## config.mk

```make
export PLATFORM = ihp-sg13g2
export DESIGN_NAME = ftoi_pipe
export DESIGN_NICKNAME = d
export VERILOG_FILES = /design/src/rtl/ftoi_pipe.sv
export SDC_FILE = /design/constraint.sdc
export NUM_CORES = 1
export LEC_CHECK = 0
export ABC_CLOCK_PERIOD_IN_PS = 4200
export BUFFER_PORTS_ARGS = -buffer_cell sg13g2_buf_4
export CORE_ASPECT_RATIO = 0.75
export CORE_MARGIN = 20
export CORE_UTILIZATION = 64
export DETAILED_ROUTE_END_ITERATION = 12
export GPL_ROUTABILITY_DRIVEN = 0
export HOLD_SLACK_MARGIN = 0.1
export PLACE_DENSITY = 0.84
export SYNTH_ARGS = -nofsm -noshare
export SYNTH_HDL_FRONTEND = slang
export SYNTH_SLANG_ARGS = --single-unit
```

## constraint.sdc

```tcl
create_clock -name sys_clk -period 4.2 [get_ports sys_clk]
set_clock_uncertainty 0.2 [all_clocks]
set_input_delay 0.84 -clock sys_clk [delete_from_list [all_inputs] [get_ports sys_clk]]
set_output_delay 0.84 -clock sys_clk [all_outputs]
set_load 0.02 [all_outputs]
```

## src/rtl/ftoi_pipe.sv

```systemverilog
// Pipelined binary32 to signed/unsigned integer converter with IEEE rounding modes,
// saturation on overflow/NaN and a single global stall (adv) shared by every stage.
module ftoi_pipe #(
   parameter int INT_W  = 32,
   parameter int STAGES = 2
) (
   input  logic             sys_clk,
   input  logic             rst,
   input  logic             in_valid,
   output logic             in_ready,
   input  logic [31:0]      in_x,
   input  logic [2:0]       in_rm,
   input  logic             in_unsigned,
   output logic             out_valid,
   input  logic             out_ready,
   output logic [INT_W-1:0] out_y,
   output logic             out_nv,
   output logic             out_nx
);

   localparam int              MW     = INT_W + 1;
   localparam logic signed [8:0] BIG_SH = 9'(INT_W - 23);

   typedef struct packed {
      logic        sign;
      logic        nan;
      logic [8:0]  sh;
      logic [23:0] mant;
      logic [2:0]  rm;
      logic        uns;
   } rec_t;

   typedef struct packed {
      logic [INT_W-1:0] y;
      logic             nv;
      logic             nx;
   } res_t;

   // sh is the signed left-shift that turns the 24-bit significand into the integer value
   function automatic rec_t unpack_f(input logic [31:0] x, input logic [2:0] rm, input logic uns);
      rec_t       r;
      logic [7:0] e;
      e      = x[30:23];
      r.sign = x[31];
      r.nan  = (e == 8'hFF) && (x[22:0] != 23'd0);
      r.mant = {(e != 8'd0), x[22:0]};
      if (e == 8'd0) begin
         r.sh = 9'd1 - 9'd150;
      end else begin
         r.sh = {1'b0, e} - 9'd150;
      end
      r.rm  = rm;
      r.uns = uns;
      return r;
   endfunction

   function automatic res_t convert_f(input rec_t r);
      res_t              o;
      logic signed [8:0] sh;
      logic [8:0]        neg_sh;
      logic [4:0]        rsh;
      logic [48:0]       al;
      logic [MW-1:0]     ip;
      logic [MW-1:0]     mag;
      logic [MW-1:0]     neg_mag;
      logic              big;
      logic              g;
      logic              s;
      logic              inc;
      logic              nv;
      sh     = $signed(r.sh);
      big    = (sh > BIG_SH);
      neg_sh = 9'd0 - r.sh;
      rsh    = 5'd0;
      al     = 49'd0;
      if (sh >= 9'sd0) begin
         ip = {{(MW-24){1'b0}}, r.mant} << sh[6:0];
         g  = 1'b0;
         s  = 1'b0;
      end else begin
         // Shifts beyond 25 leave every significand bit in the sticky position
         if (neg_sh > 9'd25) begin
            rsh = 5'd25;
         end else begin
            rsh = neg_sh[4:0];
         end
         al = {r.mant, 25'd0} >> rsh;
         ip = {{(MW-24){1'b0}}, al[48:25]};
         g  = al[24];
         s  = |al[23:0];
      end
      case (r.rm)
         3'b001:  inc = 1'b0;
         3'b010:  inc = r.sign & (g | s);
         3'b011:  inc = ~r.sign & (g | s);
         3'b100:  inc = g;
         default: inc = g & (s | ip[0]);
      endcase
      mag     = ip + {{(MW-1){1'b0}}, inc};
      neg_mag = {MW{1'b0}} - mag;
      if (r.nan) begin
         o.y = r.uns ? {INT_W{1'b1}} : {1'b0, {(INT_W-1){1'b1}}};
         nv  = 1'b1;
      end else if (r.uns) begin
         if (r.sign) begin
            o.y = {INT_W{1'b0}};
            nv  = big || (mag != {MW{1'b0}});
         end else if (big || mag[INT_W]) begin
            o.y = {INT_W{1'b1}};
            nv  = 1'b1;
         end else begin
            o.y = mag[INT_W-1:0];
            nv  = 1'b0;
         end
      end else begin
         if (r.sign) begin
            if (big || (mag > {2'b01, {(INT_W-1){1'b0}}})) begin
               o.y = {1'b1, {(INT_W-1){1'b0}}};
               nv  = 1'b1;
            end else begin
               o.y = neg_mag[INT_W-1:0];
               nv  = 1'b0;
            end
         end else if (big || (mag > {2'b00, {(INT_W-1){1'b1}}})) begin
            o.y = {1'b0, {(INT_W-1){1'b1}}};
            nv  = 1'b1;
         end else begin
            o.y = mag[INT_W-1:0];
            nv  = 1'b0;
         end
      end
      o.nv = nv;
      o.nx = (g | s) & ~nv;
      return o;
   endfunction

   rec_t in_rec_s;
   rec_t last_rec_s;
   logic last_vld_s;
   res_t res_s;
   logic adv_s;

   assign adv_s    = out_ready | ~out_valid;
   assign in_ready = adv_s;

   // Stage-1 unpack of the incoming operand
   always_comb begin
      in_rec_s = unpack_f(in_x, in_rm, in_unsigned);
   end

   generate
      if (STAGES == 1) begin : g_direct
         assign last_rec_s = in_rec_s;
         assign last_vld_s = in_valid;
      end else begin : g_stages
         rec_t              rec_r [STAGES-1];
         logic [STAGES-2:0] vld_r;

         // Unpacked records and their valid bits move one slot per advance
         always_ff @(posedge sys_clk or negedge rst) begin
            if (!rst) begin
               vld_r <= {(STAGES-1){1'b0}};
               for (int k = 0; k < STAGES-1; k++) begin
                  rec_r[k] <= {$bits(rec_t){1'b0}};
               end
            end else if (adv_s) begin
               vld_r[0] <= in_valid;
               rec_r[0] <= in_rec_s;
               for (int k = 1; k < STAGES-1; k++) begin
                  vld_r[k] <= vld_r[k-1];
                  rec_r[k] <= rec_r[k-1];
               end
            end
         end

         assign last_rec_s = rec_r[STAGES-2];
         assign last_vld_s = vld_r[STAGES-2];
      end
   endgenerate

   // Alignment, rounding, range check and negation ahead of the output register
   always_comb begin
      res_s = convert_f(last_rec_s);
   end

   // Output register, held whenever the consumer stalls
   always_ff @(posedge sys_clk or negedge rst) begin
      if (!rst) begin
         out_valid <= 1'b0;
         out_y     <= {INT_W{1'b0}};
         out_nv    <= 1'b0;
         out_nx    <= 1'b0;
      end else if (adv_s) begin
         out_valid <= last_vld_s;
         out_y     <= res_s.y;
         out_nv    <= res_s.nv;
         out_nx    <= res_s.nx;
      end
   end

endmodule

```

==> impl_metrics.tcl, run 1 <==
set metrics [dict create \
    hp-class "reg2reg" \
    first_global_vias 11131 \
    clk_latency_ps 300 \
    drv_slew 0 \
    total_power_mw 3.868 \
    htreeDepth 4 \
    synth.area.top_cells "dfrbpq_1 (21%), mux2_1 (11%), o21ai_1 (6.0%)" \
    path_class "reg2reg" \
    drtIter0Drc 1182 \
    viasPerCell 7.860 \
    yosys_register_bits 75 \
    grt_use_total_pct 15.53 \
    p_leak_nw 584.4 \
    yosysTopAreaCell "dfrbpq_1" \
    synth-seq-area-share_pct 20.85 \
    cts.path.max_buffers 2 \
    yosysUniqueCellTypes 38 \
    finalWorstSetupSlack_ps 178.2 \
    pwr_density_cell_nw_per_um2 198.7 \
    seq_area_sq_um 3674 \
    n_antenna_cell 0 \
    first_pass_iters 5 \
    core-area_sq_um 26720 \
    pre_cts_ws_ps 184.0 \
    synth_top_area_share_pct 20.85 \
    die_area_sq_um 42560 \
    cts_buffers 17 \
    required_ps 4180 \
    drt-total-wl_um 50800 \
    die_height_um 183.7 \
    grt_max_degree 17 \
    cts-root-buf "buf_8" \
    hpwlAfterDp_um 40580 \
    synth_nets 1402 \
    period_share_pct 95.76 \
    synth_area_per_cell_sq_um 12.94 \
    synth.most_common_cell "nand2_1" \
    ys.flop_type "dfrbpq_1" \
    crit_path_end_kind "flip-flop" \
    port_buffers 75 \
    taps 0 \
    cts_tree "done" \
    overflow 0 \
    maxSlewHeadroom_pct 78.44 \
    final_nets 1525 \
    io_pins 76 \
    max_freq_ghz 0.2486 \
    multiInputGateArea_sq_um 12250 \
    setup.worst_path.start_class "flip-flop" \
    yosysWarnings 1 \
    initial_core_util_pct 65.97 \
    vdd_drop_max_v 0.005798 \
    synthTopCellsByCount "nand2_1 (135), o21ai_1 (116), buf_1 (108)" \
    syn_inst 1362 \
    antenna_left 0 \
    tightest_slew_ps 540.6 \
    fill_cells 1262 \
    finalHoldViolCount 0 \
    fanout_violations 1 \
    route.vias.total 11696 \
    drv_cap 0 \
    violations "max-fanout violations" \
    report.final.setup_viol 0 \
    clkSinkCount 75 \
    cp.arrival_ps 4000 \
    cp_max_fo 8 \
    clk_pin_slew_worst_paths_ps 30 \
    core.rowCount 37 \
    grt_first_pass_wirelength_um 77150 \
    areaGrowthSynthToFinish_pct 10.43 \
    drive_gt1_share_pct 8.535 \
    drc 0 \
    status "complete, but fails checks" \
    netlist_area_sq_um 17630 \
    fp.dieW_um 231.6 \
    antenna_found_initial 0 \
    finalCriticalPeriod_ps 4022 \
    wl_per_cell_um 34.14 \
]
-- final timing paths --
path	to	startpoint	slack [ps]	cells after the start
max in group asynchronous	g_stages.rec_r[14]	rst	2300	5
setup / recovery	out_y[5]	g_stages.rec_r[30]	180	21
setup reg to reg	out_y[5]	g_stages.rec_r[30]	180	21
min in group asynchronous	g_stages.vld_r	rst	540	1
hold reg to reg	out_y[11]	out_y[11]	100	2
hold / removal	out_y[11]	out_y[11]	100	2
-- state kept, by name, summed over array words and instances (netlist names) --
signal	count
g_stages.rec_r	39
out_nx	1
out_valid	1
out_nv	1
out_y	32
g_stages.vld_r	1
-- final cells by class --
cell class / count / share of cell area (%)
Inverter: 56 / 1.566
Clock buffer: 17 / 3.850
Timing Repair Buffer: 252 / 12.65
Multi-Input combinational cell: 1083 / 62.92
Sequential cell: 75 / 18.88
Clock inverter: 5 / 0.1398
-- per-stage QoR --
step / cell area [sq um] / utilization [%] / hold WS, ps / setup TNS, ps / cells
global route: 19460 / 72.85 / 118.6 / -82.58 / 1488
floorplan: 17630 / - / 62.61 / 0 / 1362
global placement: 18550 / 69.41 / 73.37 / 0 / 1456
CTS: 19370 / 72.50 / 100.9 / 0 / 1481
detailed placement: 18550 / 69.41 / 80.58 / 0 / 1456
finish: 19460 / 72.85 / 99.52 / 0 / 1488
-- power by group --
group	switching [mW]	internal (mW)	total [mW]
combinational	1.03	0.743	1.78
clock	0.252	0.573	0.826
sequential	0.101	1.16	1.27
total	1.39	2.48	3.87
-- layer usage --
| metal | up-vias | GRT usage [%] | wire length, um |
|---|---|---|---|
| Metal1 | 5246 | - | - |
| Metal4 | 111 | 1.210 | 5045 |
| Metal3 | 1036 | 27.36 | 24330 |
| Metal5 | - | 0.7677 | 1325 |
| Metal2 | 5303 | 33.38 | 20090 |
-- critical path, stage by stage, from the launching register on --
cell and delay (ps):
dfrbpq_1 260, or4_1 320, o21ai_1 240, a221oi_1 160, buf_2 140, buf_1 120
buf_2 140, buf_1 140, or4_1 230, a221oi_1 150, o21ai_1 80, a221oi_1 160
buf_2 140, a21oi_2 80, a21o_1 180, o21ai_1 130, buf_1 210, xnor2_1 280
xnor2_1 150, a22oi_1 100, a221oi_1 230, a21oi_1 60
-- cells in the final DEF (no fill, tap or decap), types with 19 or more instances in the layout --
master / count
nand4_1: 30
a21o_1: 37
a221oi_1: 46
a21oi_1: 101
nor2_1: 99
dfrbpq_1: 75
xnor2_1: 26
o21ai_1: 116
nand2_1: 135
and3_1: 21
buf_4: 78
nor4_1: 19
buf_1: 157
mux4_1: 24
nand2b_1: 26
and2_1: 48
nor3_1: 44
mux2_1: 106
nand3_1: 49
inv_1: 61
a22oi_1: 63
-- repair_timing --
action                                 4_1_cts  5_1_grt
gates resized for setup                      0        2
setup endpoints to repair                    0       33
hold buffers                                 3        0
endpoints found under the hold margin        3        0
setup buffers                                0        7
-- cell families after synthesis --
family	after synthesis	synth area share (%)
multiplexers	133	16.44
AND/OR/NAND/NOR	542	27.72
AO/OA/AOI/OAI	368	21.91
XOR/XNOR	40	3.294
flip-flops	75	20.85
buffers and inverters	204	9.780
Note: power is estimated with default switching activity, not from simulation.
==> run 2, diff against run 1 <==
CORE_UTILIZATION = 60   (was 64)
PLACE_DENSITY = 0.79   (was 0.84)
==> impl_metrics.tcl, run 2 (same netlist as run 1, synthesis figures left out) <==
set metrics [dict create \
    setup.worst_path.start_class "flip-flop" \
    fanout_violations 1 \
    largest_reg_flops 39 \
    cts_tree "done" \
    total_power_mw 3.873 \
    crit_path_end_kind "flip-flop" \
    hp-start "out_y[13]" \
    port_buffers 75 \
    clk_latency_ps 310 \
    first_pass_iters 5 \
    path_class "reg2reg" \
    clk_pin_slew_worst_paths_ps 30 \
    core-area_sq_um 28340 \
    drive_gt1_share_pct 9.127 \
    drv_cap 0 \
    drc 0 \
    required_ps 4160 \
    drv_slew 0 \
    finish.utilization_pct 69.14 \
    stdcell_area_sq_um 19590 \
    tightest_slew_ps 509.1 \
    critPathLaunch "g_stages.rec_r[29]" \
    grt_use_total_pct 14.55 \
    overflow 0 \
    grt_max_degree 17 \
    clkSinkCount 75 \
    antenna_left 0 \
    vdd_drop_max_v 0.002833 \
    taps 0 \
    final_nets 1538 \
    cp.arrival_ps 4000 \
    first_global_vias 11180 \
    viasPerCell 7.705 \
    cts.path.max_buffers 2 \
    cts_buffers 17 \
    violations "max-fanout violations" \
    finalWorstSetupSlack_ps 163.3 \
    pre_cts_ws_ps 126.1 \
    n_antenna_cell 0 \
    fp.dieW_um 237.9 \
    report.final.setup_viol 0 \
    layout_common_cells "buf_1 (164), nand2_1 (135), o21ai_1 (116)" \
    drt-total-wl_um 50840 \
    route.vias.total 11565 \
    areaGrowthSynthToFinish_pct 11.15 \
    wl_per_cell_um 33.87 \
    status "complete, but fails checks" \
    largest_register "g_stages.rec_r" \
    drtIter0Drc 1023 \
    period_share_pct 96.11 \
    max_freq_ghz 0.2477 \
    fill_cells 1437 \
    p_leak_nw 664.6 \
    pwr_density_cell_nw_per_um2 197.7 \
    maxSlewHeadroom_pct 79.70 \
    htreeDepth 4 \
    dpl-instance-area_sq_um 18550 \
    reg.largest.list "g_stages.rec_r (39), out_y (32)" \
    finalCriticalPeriod_ps 4037 \
    die_area_sq_um 44830 \
    antenna_found_initial 0 \
    initial_core_util_pct 62.20 \
    final_common_cell "buf_1" \
    hpwlAfterDp_um 41080 \
    hp-class "reg2reg" \
    cp_max_fo 8 \
    io_pins 76 \
    grt_first_pass_wirelength_um 77380 \
    cts-root-buf "buf_8" \
    core.rowCount 38 \
    die_height_um 188.4 \
    finalHoldViolCount 0 \
    reg2reg_from "g_stages.rec_r[29]" \
]
-- run 2: cell count changes in the layout (fill, tap and decap cells not counted) --
cell / before / now
buf_2: 13 / 18
nor2_1: 99 / 97
buf_4: 78 / 79
nor3_1: 44 / 43
inv_2: 0 / 1
buf_1: 157 / 164
nor3_2: 3 / 4
inv_1: 61 / 60
nor2_2: 2 / 4
-- run 2: critical path, cell delays in order, from the launching register on --
cell and delay (ps):
dfrbpq_1 240, buf_1 180, buf_1 190, or3_1 210
nand3_1 210, o21ai_1 100, buf_2 150, buf_2 140
buf_1 150, mux4_1 160, nand2_1 50, o21ai_1 100
or4_1 190, nor3_2 200, a21o_2 220, nand4_1 170
a221oi_1 210, buf_2 130, buf_1 190, nand3_1 140
mux2_1 170, o21ai_1 80, o21ai_1 110
-- run 2: where the power goes --
part / internal, mW / switching, mW
Combinational: 0.741 / 1.05
Sequential: 1.16 / 0.0965
Clock: 0.574 / 0.252
-- run 2: layout make-up --
class / count / area, sq um / share of cell area, %
multi-input combinational: 1083 / 12260 / 62.59
sequential: 75 / 3674 / 18.75
clock inverter: 5 / 27.22 / 0.1389
clock buffer: 17 / 749.3 / 3.825
timing repair buffer: 265 / 2573 / 13.13
inverter: 56 / 306.6 / 1.565
-- run 2: repair_timing --
action                                  CTS  global route
endpoints found under the setup margin    0            31
hold buffers                              3             0
resized for setup                         0            10
setup buffers                             0            18
hold endpoints to repair                  3             0
-- run 2: path summary, 6_finish.rpt --
path | cells after the start | endpoint | slack, ps
max | 22 | out_y[28] | 160
min | 2 | out_y[13] | 100
max reg2reg | 22 | out_y[28] | 160
min reg2reg | 2 | out_y[13] | 100
max in group asynchronous | 4 | g_stages.rec_r[10] | 2480
min in group asynchronous | 1 | out_y[15] | 530
-- run 2: routing by layer --
layer   up-vias  GRT usage [%]  wire (um)
Metal4       61         0.7184       4516
Metal3      900          26.74      25620
Metal5        -         0.3423        678
Metal1     5277              -          -
Metal2     5327          30.76      20020
-- run 2: per-stage QoR --
stage / setup TNS, ps / std cells / hold slack, ps
6_report: 0 / 1501 / 97.24
5_1_grt: -79.21 / 1501 / 117.1
4_1_cts: 0 / 1483 / 102.6
3_5_place_dp: 0 / 1458 / 80.99
3_3_place_gp: 0 / 1458 / 71.97
2_1_floorplan: 0 / 1362 / 62.61
==> run 3, diff against run 2 <==
CORE_ASPECT_RATIO = unset   (was 0.75)
==> impl_metrics.tcl, run 3 (same netlist as run 1, synthesis figures left out) <==
set metrics [dict create \
    antenna_found_initial 0 \
    violations "max-fanout violations" \
    io_pins 76 \
    cts_tree "done" \
    initial_core_util_pct 62.02 \
    grt_first_pass_wirelength_um 74720 \
    die_height_um 211.4 \
    wl_per_cell_um 32.99 \
    grt_use_total_pct 14.29 \
    antenna_left 0 \
    path_class "reg2reg" \
    cp.arrival_ps 4040 \
    layout_common_cells "buf_1 (157), nand2_1 (135), o21ai_1 (116)" \
    finalHoldViolCount 0 \
    largest_register "g_stages.rec_r" \
    drc 0 \
    die_area_sq_um 44690 \
    taps 0 \
    total_power_mw 3.833 \
    first_pass_iters 6 \
    grt_max_degree 17 \
    maxSlewHeadroom_pct 74.93 \
    dp.cells 1457 \
    max_freq_ghz 0.2456 \
    cp_max_fo 8 \
    reg.largest.list "g_stages.rec_r (39), out_y (32)" \
    fp.dieW_um 211.4 \
    port_buffers 75 \
    cts_buffers 17 \
    core.rowCount 44 \
    htreeDepth 4 \
    viasPerCell 7.672 \
    areaGrowthSynthToFinish_pct 10.25 \
    status "complete, but fails checks" \
    clk_latency_ps 300 \
    largest_reg_flops 39 \
    finalCriticalPeriod_ps 4072 \
    drt-total-wl_um 49130 \
    hpwlAfterDp_um 39020 \
    p_leak_nw 679.8 \
    period_share_pct 96.96 \
    tightest_slew_ps 628.7 \
    cts.path.max_buffers 2 \
    rsz0062_at_grt "false" \
    report.final.setup_viol 0 \
    core-area_sq_um 28420 \
    final_nets 1526 \
    cts-root-buf "buf_8" \
    clkSinkCount 75 \
    n_antenna_cell 0 \
    finish.utilization_pct 68.38 \
    route.vias.total 11424 \
    fill_cells 1449 \
    vdd_drop_max_v 0.006261 \
    clk_pin_slew_worst_paths_ps 30 \
    final_common_cell "buf_1" \
    crit_path_end_kind "flip-flop" \
    setup.worst_path.start_class "flip-flop" \
    dpl-instance-area_sq_um 18550 \
    pwr_density_cell_nw_per_um2 197.2 \
    fin_cells 1489 \
    first_global_vias 10899 \
    required_ps 4170 \
    drv_slew 0 \
    overflow 0 \
    fanout_violations 1 \
    setup_tns_ps 0 \
    drv_cap 0 \
    drtIter0Drc 1087 \
    hp-class "reg2reg" \
    drive_gt1_share_pct 8.529 \
    stdcell_area_sq_um 19430 \
]
## run 3: layout make-up
class	instances	area, sq um	area share (%)
Sequential cell	75	3674	18.91
Clock inverter	5	27.22	0.1400
Clock buffer	17	749.3	3.856
Timing Repair Buffer	253	2449	12.60
Inverter	56	304.8	1.568
Multi-Input combinational cell	1083	12230	62.93
## run 3: worst paths after layout
path / start / slack (ps) / cells after the start / endpoint
max in group asynchronous: rst / 2480 / 4 / g_stages.rec_r[9]
worst max-delay path: g_stages.rec_r[29] / 130 / 21 / out_y[18]
min in group asynchronous: rst / 550 / 1 / out_y[15]
worst min-delay path: out_y[10] / 100 / 2 / out_y[10]
worst min register to register: out_y[10] / 100 / 2 / out_y[10]
worst max register to register: g_stages.rec_r[29] / 130 / 21 / out_y[18]
## run 3: per-layer routing
layer	wire (um)	global-route usage, %
Metal2	20640	32.51
Metal3	22860	24.18
Metal4	5194	1.524
Metal5	433	0
## run 3: per-stage QoR
step	hold slack, ps	setup WS, ps
finish	96.16	127.7
global route	111.7	3.569
CTS	100.0	193.6
detailed placement	83.03	167.4
global placement	77.69	377.9
floorplan	62.61	731.6
## run 3: worst max-delay path, cell delays in order (launching register included)
cell and delay [ps]:
dfrbpq_1 280, buf_2 170, or4_1 170, o21ai_1 140, a221oi_1 210, buf_2 150, buf_1 200, buf_2 190
mux2_1 210, a21o_1 130, and3_1 90, a221oi_1 150, and4_1 270, a21o_2 190, nand4_1 160, a221oi_1 190
buf_2 120, nand2_2 90, a21oi_2 200, buf_2 170, nand4_1 130, a22oi_1 110
## run 3: timing repair
action / in CTS / in global routing
gates resized for setup: 0 / 1
setup buffers: 0 / 8
hold buffers: 2 / 0
endpoints found under the setup margin: 0 / 26
hold endpoints to repair: 2 / 0
## run 3: power breakdown
group	switching, mW	internal, mW
clock network	0.247	0.573
logic	1.01	0.737
registers	0.0959	1.16
